## src/rtl/mips_ctrl_pkg.sv

```systemverilog
// Shared constants for the pipelined MIPS control path: opcodes, ALUOp
// encodings and the bit positions inside the EX, M and WB control bundles.
package mips_ctrl_pkg;

    localparam logic [5:0] OPC_RTYPE = 6'b000000;
    localparam logic [5:0] OPC_LW    = 6'b100011;
    localparam logic [5:0] OPC_SW    = 6'b101011;
    localparam logic [5:0] OPC_BEQ   = 6'b000100;
    localparam logic [5:0] OPC_ADDI  = 6'b001000;
    localparam logic [5:0] OPC_J     = 6'b000010;

    localparam logic [1:0] ALUOP_ADD   = 2'b00;
    localparam logic [1:0] ALUOP_SUB   = 2'b01;
    localparam logic [1:0] ALUOP_FUNCT = 2'b10;

    localparam int EX_W = 4;
    localparam int M_W  = 3;
    localparam int WB_W = 2;

    // EX bundle bit positions
    localparam int EX_REGDST   = 0;
    localparam int EX_ALUOP_LO = 1;
    localparam int EX_ALUOP_HI = 2;
    localparam int EX_ALUSRC   = 3;

    // M bundle bit positions
    localparam int M_BRANCH   = 0;
    localparam int M_MEMREAD  = 1;
    localparam int M_MEMWRITE = 2;

    // WB bundle bit positions
    localparam int WB_REGWRITE = 0;
    localparam int WB_MEMTOREG = 1;

endpackage

```

## src/rtl/ctrl_decode.sv

```systemverilog
// Combinational opcode decoder producing the EX/M/WB control bundles plus
// illegal and jump flags. Unknown opcodes yield an all-zero bubble.
module ctrl_decode
    import mips_ctrl_pkg::*;
#(
    parameter int OPC_W  = 6,
    parameter int EN_IMM = 1
) (
    input  logic [OPC_W-1:0] opc,
    output logic [EX_W-1:0]  ex,
    output logic [M_W-1:0]   m,
    output logic [WB_W-1:0]  wb,
    output logic             illegal,
    output logic             jump
);

    // Opcode to control-bundle table; every field defaults to 0.
    always_comb begin
        ex      = '0;
        m       = '0;
        wb      = '0;
        illegal = 1'b0;
        jump    = 1'b0;
        case (opc)
            OPC_W'(OPC_RTYPE): begin
                ex[EX_REGDST]                = 1'b1;
                ex[EX_ALUOP_HI:EX_ALUOP_LO]  = ALUOP_FUNCT;
                wb[WB_REGWRITE]              = 1'b1;
            end
            OPC_W'(OPC_LW): begin
                ex[EX_ALUOP_HI:EX_ALUOP_LO]  = ALUOP_ADD;
                ex[EX_ALUSRC]                = 1'b1;
                m[M_MEMREAD]                 = 1'b1;
                wb[WB_REGWRITE]              = 1'b1;
                wb[WB_MEMTOREG]              = 1'b1;
            end
            OPC_W'(OPC_SW): begin
                ex[EX_ALUOP_HI:EX_ALUOP_LO]  = ALUOP_ADD;
                ex[EX_ALUSRC]                = 1'b1;
                m[M_MEMWRITE]                = 1'b1;
            end
            OPC_W'(OPC_BEQ): begin
                ex[EX_ALUOP_HI:EX_ALUOP_LO]  = ALUOP_SUB;
                m[M_BRANCH]                  = 1'b1;
            end
            OPC_W'(OPC_ADDI): begin
                if (EN_IMM != 0) begin
                    ex[EX_ALUOP_HI:EX_ALUOP_LO] = ALUOP_ADD;
                    ex[EX_ALUSRC]               = 1'b1;
                    wb[WB_REGWRITE]             = 1'b1;
                end else begin
                    illegal = 1'b1;
                end
            end
            OPC_W'(OPC_J): begin
                if (EN_IMM != 0) begin
                    jump = 1'b1;
                end else begin
                    illegal = 1'b1;
                end
            end
            default: begin
                illegal = 1'b1;
            end
        endcase
    end

endmodule

```

## src/rtl/ctrl_pipe_hazard.sv

```systemverilog
// Pipelined control path: decodes the ID opcode, carries the control bundles
// through ID/EX, EX/MEM and MEM/WB, inserts a bubble on a load-use hazard
// and squashes ID/EX and EX/MEM on a taken branch.
module ctrl_pipe_hazard
    import mips_ctrl_pkg::*;
#(
    parameter int OPC_W  = 6,
    parameter int REG_W  = 5,
    parameter int EN_IMM = 1
) (
    input  logic             clk,
    input  logic             rst_n,
    input  logic [OPC_W-1:0] id_opc,
    input  logic [REG_W-1:0] id_rs,
    input  logic [REG_W-1:0] id_rt,
    input  logic             flush,
    output logic [EX_W-1:0]  idex_ex,
    output logic [REG_W-1:0] idex_rt,
    output logic [M_W-1:0]   exmem_m,
    output logic [WB_W-1:0]  exmem_wb,
    output logic [WB_W-1:0]  memwb_wb,
    output logic             jump,
    output logic             pc_write,
    output logic             ifid_write,
    output logic             illegal_opc
);

    logic [EX_W-1:0]  dec_ex;
    logic [M_W-1:0]   dec_m;
    logic [WB_W-1:0]  dec_wb;
    logic             dec_illegal;
    logic             dec_jump;

    logic [EX_W-1:0]  idex_ex_q;
    logic [M_W-1:0]   idex_m_q;
    logic [WB_W-1:0]  idex_wb_q;
    logic [REG_W-1:0] idex_rt_q;
    logic             idex_illegal_q;
    logic [M_W-1:0]   exmem_m_q;
    logic [WB_W-1:0]  exmem_wb_q;
    logic [WB_W-1:0]  memwb_wb_q;
    logic             stall;

    ctrl_decode #(
        .OPC_W  (OPC_W),
        .EN_IMM (EN_IMM)
    ) u_decode (
        .opc     (id_opc),
        .ex      (dec_ex),
        .m       (dec_m),
        .wb      (dec_wb),
        .illegal (dec_illegal),
        .jump    (dec_jump)
    );

    // Load-use detection; a taken branch kills the dependent instruction anyway,
    // so flush suppresses the stall. Register 0 is not special-cased.
    always_comb begin
        stall      = idex_m_q[M_MEMREAD] & ((idex_rt_q == id_rs) | (idex_rt_q == id_rt)) & ~flush;
        pc_write   = ~stall;
        ifid_write = ~stall;
        jump       = dec_jump & ~stall;
    end

    // ID/EX: decode result, replaced by a bubble on flush or stall.
    always_ff @(posedge clk) begin
        if (!rst_n) begin
            idex_ex_q      <= '0;
            idex_m_q       <= '0;
            idex_wb_q      <= '0;
            idex_rt_q      <= '0;
            idex_illegal_q <= 1'b0;
        end else begin
            idex_rt_q <= id_rt;
            if (flush || stall) begin
                idex_ex_q      <= '0;
                idex_m_q       <= '0;
                idex_wb_q      <= '0;
                idex_illegal_q <= 1'b0;
            end else begin
                idex_ex_q      <= dec_ex;
                idex_m_q       <= dec_m;
                idex_wb_q      <= dec_wb;
                idex_illegal_q <= dec_illegal;
            end
        end
    end

    // EX/MEM: advances from ID/EX, squashed on a taken branch.
    always_ff @(posedge clk) begin
        if (!rst_n) begin
            exmem_m_q  <= '0;
            exmem_wb_q <= '0;
        end else if (flush) begin
            exmem_m_q  <= '0;
            exmem_wb_q <= '0;
        end else begin
            exmem_m_q  <= idex_m_q;
            exmem_wb_q <= idex_wb_q;
        end
    end

    // MEM/WB: the branch itself is in MEM, so this stage always advances.
    always_ff @(posedge clk) begin
        if (!rst_n) begin
            memwb_wb_q <= '0;
        end else begin
            memwb_wb_q <= exmem_wb_q;
        end
    end

    assign idex_ex     = idex_ex_q;
    assign idex_rt     = idex_rt_q;
    assign illegal_opc = idex_illegal_q;
    assign exmem_m     = exmem_m_q;
    assign exmem_wb    = exmem_wb_q;
    assign memwb_wb    = memwb_wb_q;

endmodule

```

## config.mk

```make
export PLATFORM = asap7
export DESIGN_NAME = ctrl_pipe_hazard
export DESIGN_NICKNAME = d
export VERILOG_FILES = /design/src/rtl/mips_ctrl_pkg.sv /design/src/rtl/ctrl_decode.sv /design/src/rtl/ctrl_pipe_hazard.sv
export SDC_FILE = /design/constraint.sdc
export NUM_CORES = 1
export LEC_CHECK = 0
export ABC_AREA = 1
export BUFFER_PORTS_ARGS = -buffer_cell BUFx4_ASAP7_75t_R
export CORE_MARGIN = 1.5
export CORE_UTILIZATION = 45
export CORNER = BC
export CTS_CLUSTER_SIZE = 40
export DETAILED_ROUTE_END_ITERATION = 10
export MAX_ROUTING_LAYER = M5
export PLACE_DENSITY = 0.72
export SYNTH_ARGS = -nofsm -noshare
export SYNTH_HDL_FRONTEND = slang
export SYNTH_SLANG_ARGS = --single-unit
```

## constraint.sdc

```tcl
# times in ps, capacitances in fF
create_clock -name clk -period 290 [get_ports clk]
set_input_delay 14.5 -clock clk [delete_from_list [all_inputs] [get_ports clk]]
set_output_delay 14.5 -clock clk [all_outputs]
set_load 1 [all_outputs]
```

==> results.cfg, run 1 <==
[status]
status = finished, final reports clean

[drt]
ant_nets = 0
drt_iter0_drc = 30
routedWlPerCell_um = 1.16
drc = 0
vias = 886
wl_um = 227
via_per_inst = 4.54
firstDrtPassIters = 2

[global_route]
grt_pass1_vias = 932
grt_max_degree = 14
gr-usage-all-layers = 0.0523
overflow = 0
grt_pass1_wl_um = 393

[clock_tree]
cts_tree = done
cts_buffers = 3
h-tree-depth = 1
ctsResizeCount = 0
postCtsSetupBuffers = 0
cts_sinks = 20
clock_latency_ps = 34
clkTransAtPathRegs_ps = 26
ctsLongestPathBuffers = 2
cts_root_buffer = BUFx2

[power_and_ir_drop]
peakVddDrop_v = 0.00591
clkPwrFrac = 0.252
p_switching_mw = 0.0507
internal_power_mw = 0.145
sw_frac_of_total = 0.259
seqPwrFrac = 0.544
combPwrFrac = 0.204
power_leakage_nw = 12.2
p_per_area_nw_per_um2 = 9880

[timing]
drv_slew = 0
fin_skew_ps = 2.77
fin_crit_ps = 232
tightest_slew_ps = 119
fin_tns_setup_ps = 0
rsz0062_at_grt = no
hold_viol_final = 0
slew_headroom = 0.628
finalCritPeriodShare = 0.801
fmax_ghz = 4.31
setup_viol = 0

[setup_path]
cp.arrival_ps = 218
end_kind = primary output
slowest_stage = DFFHQNx1
cp.required_ps = 276
rrSetupSlack_ps = 122
crit_type = reg2out
cp_max_fo = 11
cpPeakStageDelay_ps = 48
setup.worst_path.start_class = flip-flop
path_cells = XNOR2x2 -> NOR2x1 -> NAND3x1 -> AOI21x1 -> NAND2x1 -> BUFx4

[die]
num_rows = 20
io_pins = 39
initial_core_util = 0.473
die-area_um2 = 74.3
die_x_um = 8.62
die_h_um = 8.62
core_um2 = 30.0

[logic_synthesis]
synth_top_area_share = 0.410
synth_nets = 126
yosysMostFrequentCell = INVx1
synth_commonest_cells = INVx1 (25), DFFHQNx1 (20), NOR2x1 (16), NOR3x1 (9), XNOR2x2 (8)
synth_cells = 107
synth_seq_cells = 20
synth_cell_types = 14
syn_area_per_cell_um2 = 0.133
ys_async_sr_fraction = 0
yosys-top-cells-area = DFFHQNx1 (41%), NOR3x1 (10%), NOR2x1 (9.8%), XNOR2x2 (9.0%), INVx1 (7.7%)
syn_area_um2 = 14.2
yosysTopAreaCell = DFFHQNx1
yosysWarnings = 1
synth-main-ff-cell = DFFHQNx1
synth_seq_area_share = 0.410

[place]
gp_congestion = 0.530
dp_hpwl_um = 197
port_buffers = 38
placed_area_um2 = 18.8

[worst_hold_path]
hold_class = in2reg

[layout]
n_fill_cell = 185
diodes = 0
design_area_um2 = 19.8
syn2layout_area_growth_pct = 39.3
nNetsFinal = 175
drive_gt1_frac = 0.439

[run]
maxCapViolations = 0
per-stage QoR:
| stage | utilization | total power, mW | instances | setup WS (ps) | hold slack, ps |
|---|---|---|---|---|---|
| CTS | 0.659 | 0.197 | 195 | 55.7 | 1.20 |
| detailed placement | 0.625 | 0.148 | 181 | 97.9 | 33.2 |
| global route | 0.659 | 0.201 | 195 | 46.6 | 0.983 |
| floorplan | - | 0.132 | 107 | 126 | 16.7 |
| finish | 0.659 | 0.196 | 195 | 57.8 | 1.65 |
| global placement | 0.625 | 0.148 | 181 | 99.1 | 33.0 |
cells in the final DEF, fill, tap and decap left out:
cell type and n:
INVx1 25, DFFHQNx1 20, NAND3x1 3, BUFx4 38, XOR2x2 2, NAND2x1 7, NOR2x1 16, NOR3x1 9
BUFx2 13, INVx3 1, XNOR2x2 8, AND2x2 6, AOI21x1 4, AND3x1 2, OR4x1 1
cells by family (layout without fill, tap and decap cells):
family / count (synthesis) / after routing / synth area share
compound gates: 4 / 4 / 0.0328
buf+inv: 29 / 77 / 0.111
simple gates: 44 / 44 / 0.333
flops: 20 / 20 / 0.410
xor+xnor: 10 / 10 / 0.113
power by group through the flow:
stage / registers (mW) / clock network (mW) / logic [mW]
after CTS: 0.106 / 0.0504 / 0.0403
final: 0.106 / 0.0492 / 0.0400
after global placement: 0.111 / 0 / 0.0371
after floorplan: 0.110 / 0 / 0.0221
after detailed placement: 0.111 / 0 / 0.0373
after global routing: 0.107 / 0.0528 / 0.0416
metal layers:
| layer | wire (µm) | global-route usage | vias up |
|---|---|---|---|
| M1 | - | - | 407 |
| M2 | 83 | 0.0793 | 415 |
| M3 | 100 | 0.0743 | 41 |
| M4 | 16 | 0.0123 | 23 |
| M5 | 27 | 0.0327 | 0 |
| M6 | 0 | - | 0 |
| M7 | 0 | - | - |
flip-flops by register name (all words and copies together), names as in the netlist:
signal,cells
memwb_wb,2
idex_m_q,3
exmem_m,3
exmem_wb,1
illegal_opc,1
idex_ex,4
idex_wb_q,1
idex_rt,5
what timing repair did:
action,CTS,global route
setup endpoints to repair,0,0
hold endpoints to repair,5,0
hold buffers,10,0
worst paths after layout:
check,start,endpoint,depth (start not counted)
worst max-delay path,idex_rt[3],pc_write,6
worst min-delay path,rst_n,memwb_wb[1],3
worst max register to register,idex_rt[3],idex_ex[3],5
worst min register to register,idex_m_q[2],exmem_m[2],1
critical path, delay by kind of cell, from the launching register on:
| kind | cells | cell delay [ps] |
|---|---|---|
| simple gates | 3 | 33 |
| buf+inv | 1 | 24 |
| compound gates | 1 | 47 |
| flops | 1 | 48 |
| xor+xnor | 1 | 29 |
cell type report:
type,instances,area [µm²],share of cell area
multi-input combinational,58,6.81,0.344
clock inverter,1,0.0729,0.00368
tap,40,1.17,0.0589
inverter,25,1.09,0.0552
sequential,20,5.83,0.295
timing repair buffer,48,4.61,0.233
clock buffer,3,0.219,0.0110
Power figures use the tool's default switching activity.
==> run 2: changes to the inputs <==
- ABC_AREA: 1 -> 0
- PLACE_DENSITY: 0.72 -> 0.74
- clock period: 290 -> 222 ps (I/O delays scaled with it)
==> results.cfg, run 2 <==
[place]
dp.cells = 161
port_buffers = 38
gp_congestion = 0.533
dp_hpwl_um = 200

[status]
status = finished, final reports clean

[layout]
drive_gt1_frac = 0.514
layout.cells.non_filler = 178
n_fill_cell = 138
largest_reg_flops = 5
final_common_cell = BUFx4
nNetsFinal = 162
syn2layout_area_growth_pct = 48.3
diodes = 0
most-common-layout-cells = BUFx4 (38), INVx1 (20), DFFHQNx1 (20)

[logic_synthesis]
yosys-top-cells-area = DFFHQNx1 (47%), XNOR2x1 (10%), INVx1 (7.1%), AND2x2 (6.4%), AND4x2 (5.7%)
synth_seq_cells = 20
synth_seq_area_share = 0.474
syn_area_per_cell_um2 = 0.137
ys_async_sr_fraction = 0
synth_top_area_share = 0.474
synth-main-ff-cell = DFFHQNx1
synth_cell_types = 20
syn_area_um2 = 12.3
synth_commonest_cells = DFFHQNx1 (20), INVx1 (20), AND2x2 (9), XNOR2x1 (7)
synth_cells = 90
yosysTopAreaCell = DFFHQNx1
yosysWarnings = 1
synth_nets = 109

[timing]
hold_viol_final = 0
fmax_ghz = 4.80
drv_slew = 0
fin_crit_ps = 209
rsz0062_at_grt = no
fin_tns_setup_ps = 0
finalCritPeriodShare = 0.939
slew_headroom = 0.888
fin_skew_ps = 2.55
setup_viol = 0
tightest_slew_ps = 35.8

[setup_path]
cp.arrival_ps = 197
path_cells = AO22x1 -> OR5x1 -> AO21x1 -> AND2x2 -> BUFx4
path_delay_family = flip-flops
cpPeakStageDelay_ps = 52
setup.worst_path.start_class = flip-flop
worstRegToRegCells = 4
crit_buf_inv = 1
cp.required_ps = 211
r2r_start = idex_rt[2]
end_kind = primary output
rrSetupSlack_ps = 62
cp_max_fo = 4
slowest_stage = DFFHQNx1
crit_type = reg2out
r2r_end = idex_m_q[2]

[drt]
firstDrtPassIters = 2
wl_um = 234
drt_iter0_drc = 5
ant_nets = 0
drc = 0
vias = 889
routedWlPerCell_um = 1.31
via_per_inst = 4.99

[global_route]
gr-usage-all-layers = 0.0584
overflow = 0
grt_pass1_vias = 914
grt_max_degree = 13
grt_pass1_wl_um = 390

[power_and_ir_drop]
p_per_area_nw_per_um2 = 13600
p_switching_mw = 0.0628
sw_frac_of_total = 0.252
peakVddDrop_v = 0.00702
clkPwrFrac = 0.259
internal_power_mw = 0.186
seqPwrFrac = 0.561
power_leakage_nw = 11.6
combPwrFrac = 0.179

[worst_hold_path]
hold_start = id_opc[2]
holdPathEnd = idex_ex[1]
hold_depth = 3
hold_class = in2reg

[clock_tree]
postCtsSetupBuffers = 0
h-tree-depth = 1
ctsLongestPathBuffers = 2
cts_sinks = 20
clkTransAtPathRegs_ps = 26
cts_buffers = 3
ctsHoldBuffers = 13
cts_tree = done
clock_latency_ps = 34
cts_root_buffer = BUFx2
ctsResizeCount = 0

[die]
num_rows = 18
initial_core_util = 0.488
die-area_um2 = 67.7
core_um2 = 25.2
die_x_um = 8.23
die_h_um = 8.23
io_pins = 39

[run]
maxCapViolations = 0
## run 2: cell type report
class | instances | area, µm² | area share
flip-flops and latches | 20 | 5.83 | 0.319
multi-input cells | 47 | 5.38 | 0.295
repair buffers | 51 | 4.83 | 0.264
well taps | 36 | 1.05 | 0.0575
inverters | 20 | 0.875 | 0.0479
clock buffers | 3 | 0.219 | 0.0120
clock inverters | 1 | 0.0729 | 0.00399
## run 2: cells by family after synthesis
logic type      after synthesis  synth area share
compound gates                7            0.0664
xor+xnor                      8             0.113
buf+inv                      23            0.0889
flops                        20             0.474
simple gates                 32             0.258
## run 2: tightest hold or removal path: stages
cell,delay (ps)
BUFx2,10
BUFx4,18
AND4x2,12
## run 2: worst max path at each step
stage	startpoint	end	slack (ps)	cells after the start
floorplan	idex_rt[2]	idex_m_q[1]	70	4
global placement	idex_rt[3]	jump	57	5
finish	idex_rt[3]	jump	13	5
CTS	idex_rt[3]	jump	13	5
detailed placement	idex_rt[3]	jump	54	5
global route	idex_rt[3]	jump	7	5
## run 2: per-stage QoR
stage          utilization  worst slack, ps  instance area [µm²]  hold slack (ps)  total power, mW
2_1_floorplan            -             69.6                 12.3             11.3            0.164
3_3_place_gp         0.675             56.8                 17.0             31.4            0.185
3_5_place_dp         0.675             54.3                 17.0             31.3            0.185
4_1_cts              0.725             12.9                 18.3             3.53            0.251
5_1_grt              0.725             7.08                 18.3             1.53            0.256
6_report             0.725             13.5                 18.3             3.53            0.249
## run 2: power by group through the flow
stage | sequential [mW] | combinational (mW) | clock [mW]
after floorplan | 0.145 | 0.0192 | 0
after detailed placement | 0.145 | 0.0397 | 0
after global routing | 0.140 | 0.0465 | 0.0698
final | 0.140 | 0.0447 | 0.0645
after CTS | 0.140 | 0.0448 | 0.0659
after global placement | 0.145 | 0.0395 | 0
## run 2: per-layer routing
layer  vias to the layer above  share of wire  track usage  wire [µm]
M5                           0           0.12       0.0387         28
M3                          55           0.43       0.0787        101
M1                         377              -            -          -
M2                         434           0.37       0.0922         86
M6                           0              0            -          0
M4                          23          0.073       0.0133         17
M7                           -              0            -          0
==> run 3: changes to the inputs <==
- BUFFER_PORTS_ARGS: -buffer_cell BUFx4_ASAP7_75t_R -> default
- DONT_BUFFER_PORTS: default -> 1
- PLACE_DENSITY: 0.74 -> 0.61
==> results.cfg, run 3 (synthesis gave the netlist of run 2 again) <==
[die]
core_um2 = 25.2
num_rows = 18
io_pins = 39
die_x_um = 8.23
initial_core_util = 0.488
die_h_um = 8.23
die-area_um2 = 67.7

[power_and_ir_drop]
p_per_area_nw_per_um2 = 14800
peakVddDrop_v = 0.00559
power_leakage_nw = 8.80

[setup_path]
rrSetupSlack_ps = 49
end_kind = primary output
setup.worst_path.start_class = flip-flop
cp.required_ps = 211
crit_type = reg2out
cp.arrival_ps = 184
cp_max_fo = 3

[timing]
fmax_ghz = 5.12
fin_crit_ps = 195
fin_skew_ps = 2.03
finalCritPeriodShare = 0.880
fin_tns_setup_ps = 0
tightest_slew_ps = 36.1
setup_viol = 0
slew_headroom = 0.887
drv_slew = 0
whs_ps = 1.17
rsz0062_at_grt = no
hold_viol_final = 0

[layout]
nNetsFinal = 139
diodes = 0
drive_gt1_frac = 0.415
most-common-layout-cells = BUFx2 (31), INVx1 (20), DFFHQNx1 (20)
largest_reg_flops = 5
final_common_cell = BUFx2
syn2layout_area_growth_pct = 25.1

[clock_tree]
cts_buffers = 3
clock_latency_ps = 33
h-tree-depth = 1
cts_tree = done
cts_root_buffer = BUFx2
ctsLongestPathBuffers = 2
cts_sinks = 20
clkTransAtPathRegs_ps = 23

[drt]
wl_um = 227
ant_nets = 0
firstDrtPassIters = 2
via_per_inst = 5.32
drt_iter0_drc = 18
drc = 0
vias = 820
routedWlPerCell_um = 1.47

[global_route]
overflow = 0
grt_max_degree = 11
grt_pass1_vias = 863
gr-usage-all-layers = 0.0555
grt_pass1_wl_um = 367

[place]
gp_congestion = 0.536
dp_hpwl_um = 171
port_buffers = 0

[run]
maxCapViolations = 0

[status]
status = finished, final reports clean

[worst_hold_path]
hold_class = in2reg
[run 3: changes by cell type in the layout (fill, tap and decap cells not counted)]
cell,previous run,this run
BUFx2,16,31
BUFx4,38,0
INVx3,1,0
[run 3: final timing paths]
kind                                   start     endpoint  cells past startpoint
worst min register to register  idex_wb_q[0]  exmem_wb[0]                      1
worst min-delay path               id_opc[4]   idex_ex[2]                      3
worst max-delay path              idex_rt[2]         jump                      4
worst max register to register    idex_rt[2]  idex_m_q[2]                      5
[run 3: final cells by class]
type	instances	area, µm²
fillers	142	9.80
repair buffers	28	2.04
flip-flops and latches	20	5.83
clock buffers	3	0.219
inverters	20	0.875
well taps	36	1.05
multi-input cells	47	5.38
[run 3: repair_timing]
item,in CTS,in global routing
setup endpoints to repair,0,0
hold buffers,24,4
setup buffers,0,0
endpoints found under the hold margin,20,4
gates resized for setup,0,0
[run 3: per-layer routing]
metal | wire, µm | global-route usage | vias up
M2 | 80 | 0.0769 | 411
M6 | 0 | - | 0
M3 | 92 | 0.0746 | 52
M1 | - | - | 332
M7 | 0 | - | -
M4 | 26 | 0.0272 | 25
M5 | 27 | 0.0344 | 0
[run 3: where the power goes]
part / leakage [nW] / internal, mW / switching (mW)
combinational: 5.40 / 0.0187 / 0.0126
clock: 0.130 / 0.0185 / 0.0384
sequential: 3.27 / 0.137 / 0.00301
total: 8.80 / 0.174 / 0.0540
[run 3: critical path: stages, from the launching register on]
cell and delay [ps]:
DFFHQNx1 51, XNOR2x1 21, OR5x1 36, AO21x1 22, AND2x2 19
[run 3: per-stage QoR]
step | setup WS [ps] | cells | power, mW | utilization | area, µm²
2_1_floorplan | 69.6 | 90 | 0.164 | - | 12.3
5_1_grt | 19.9 | 154 | 0.234 | 0.611 | 15.4
3_5_place_dp | 63.7 | 123 | 0.165 | 0.521 | 13.1
6_report | 26.7 | 154 | 0.228 | 0.611 | 15.4
4_1_cts | 26.7 | 150 | 0.227 | 0.600 | 15.1
3_3_place_gp | 64.7 | 123 | 0.165 | 0.521 | 13.1
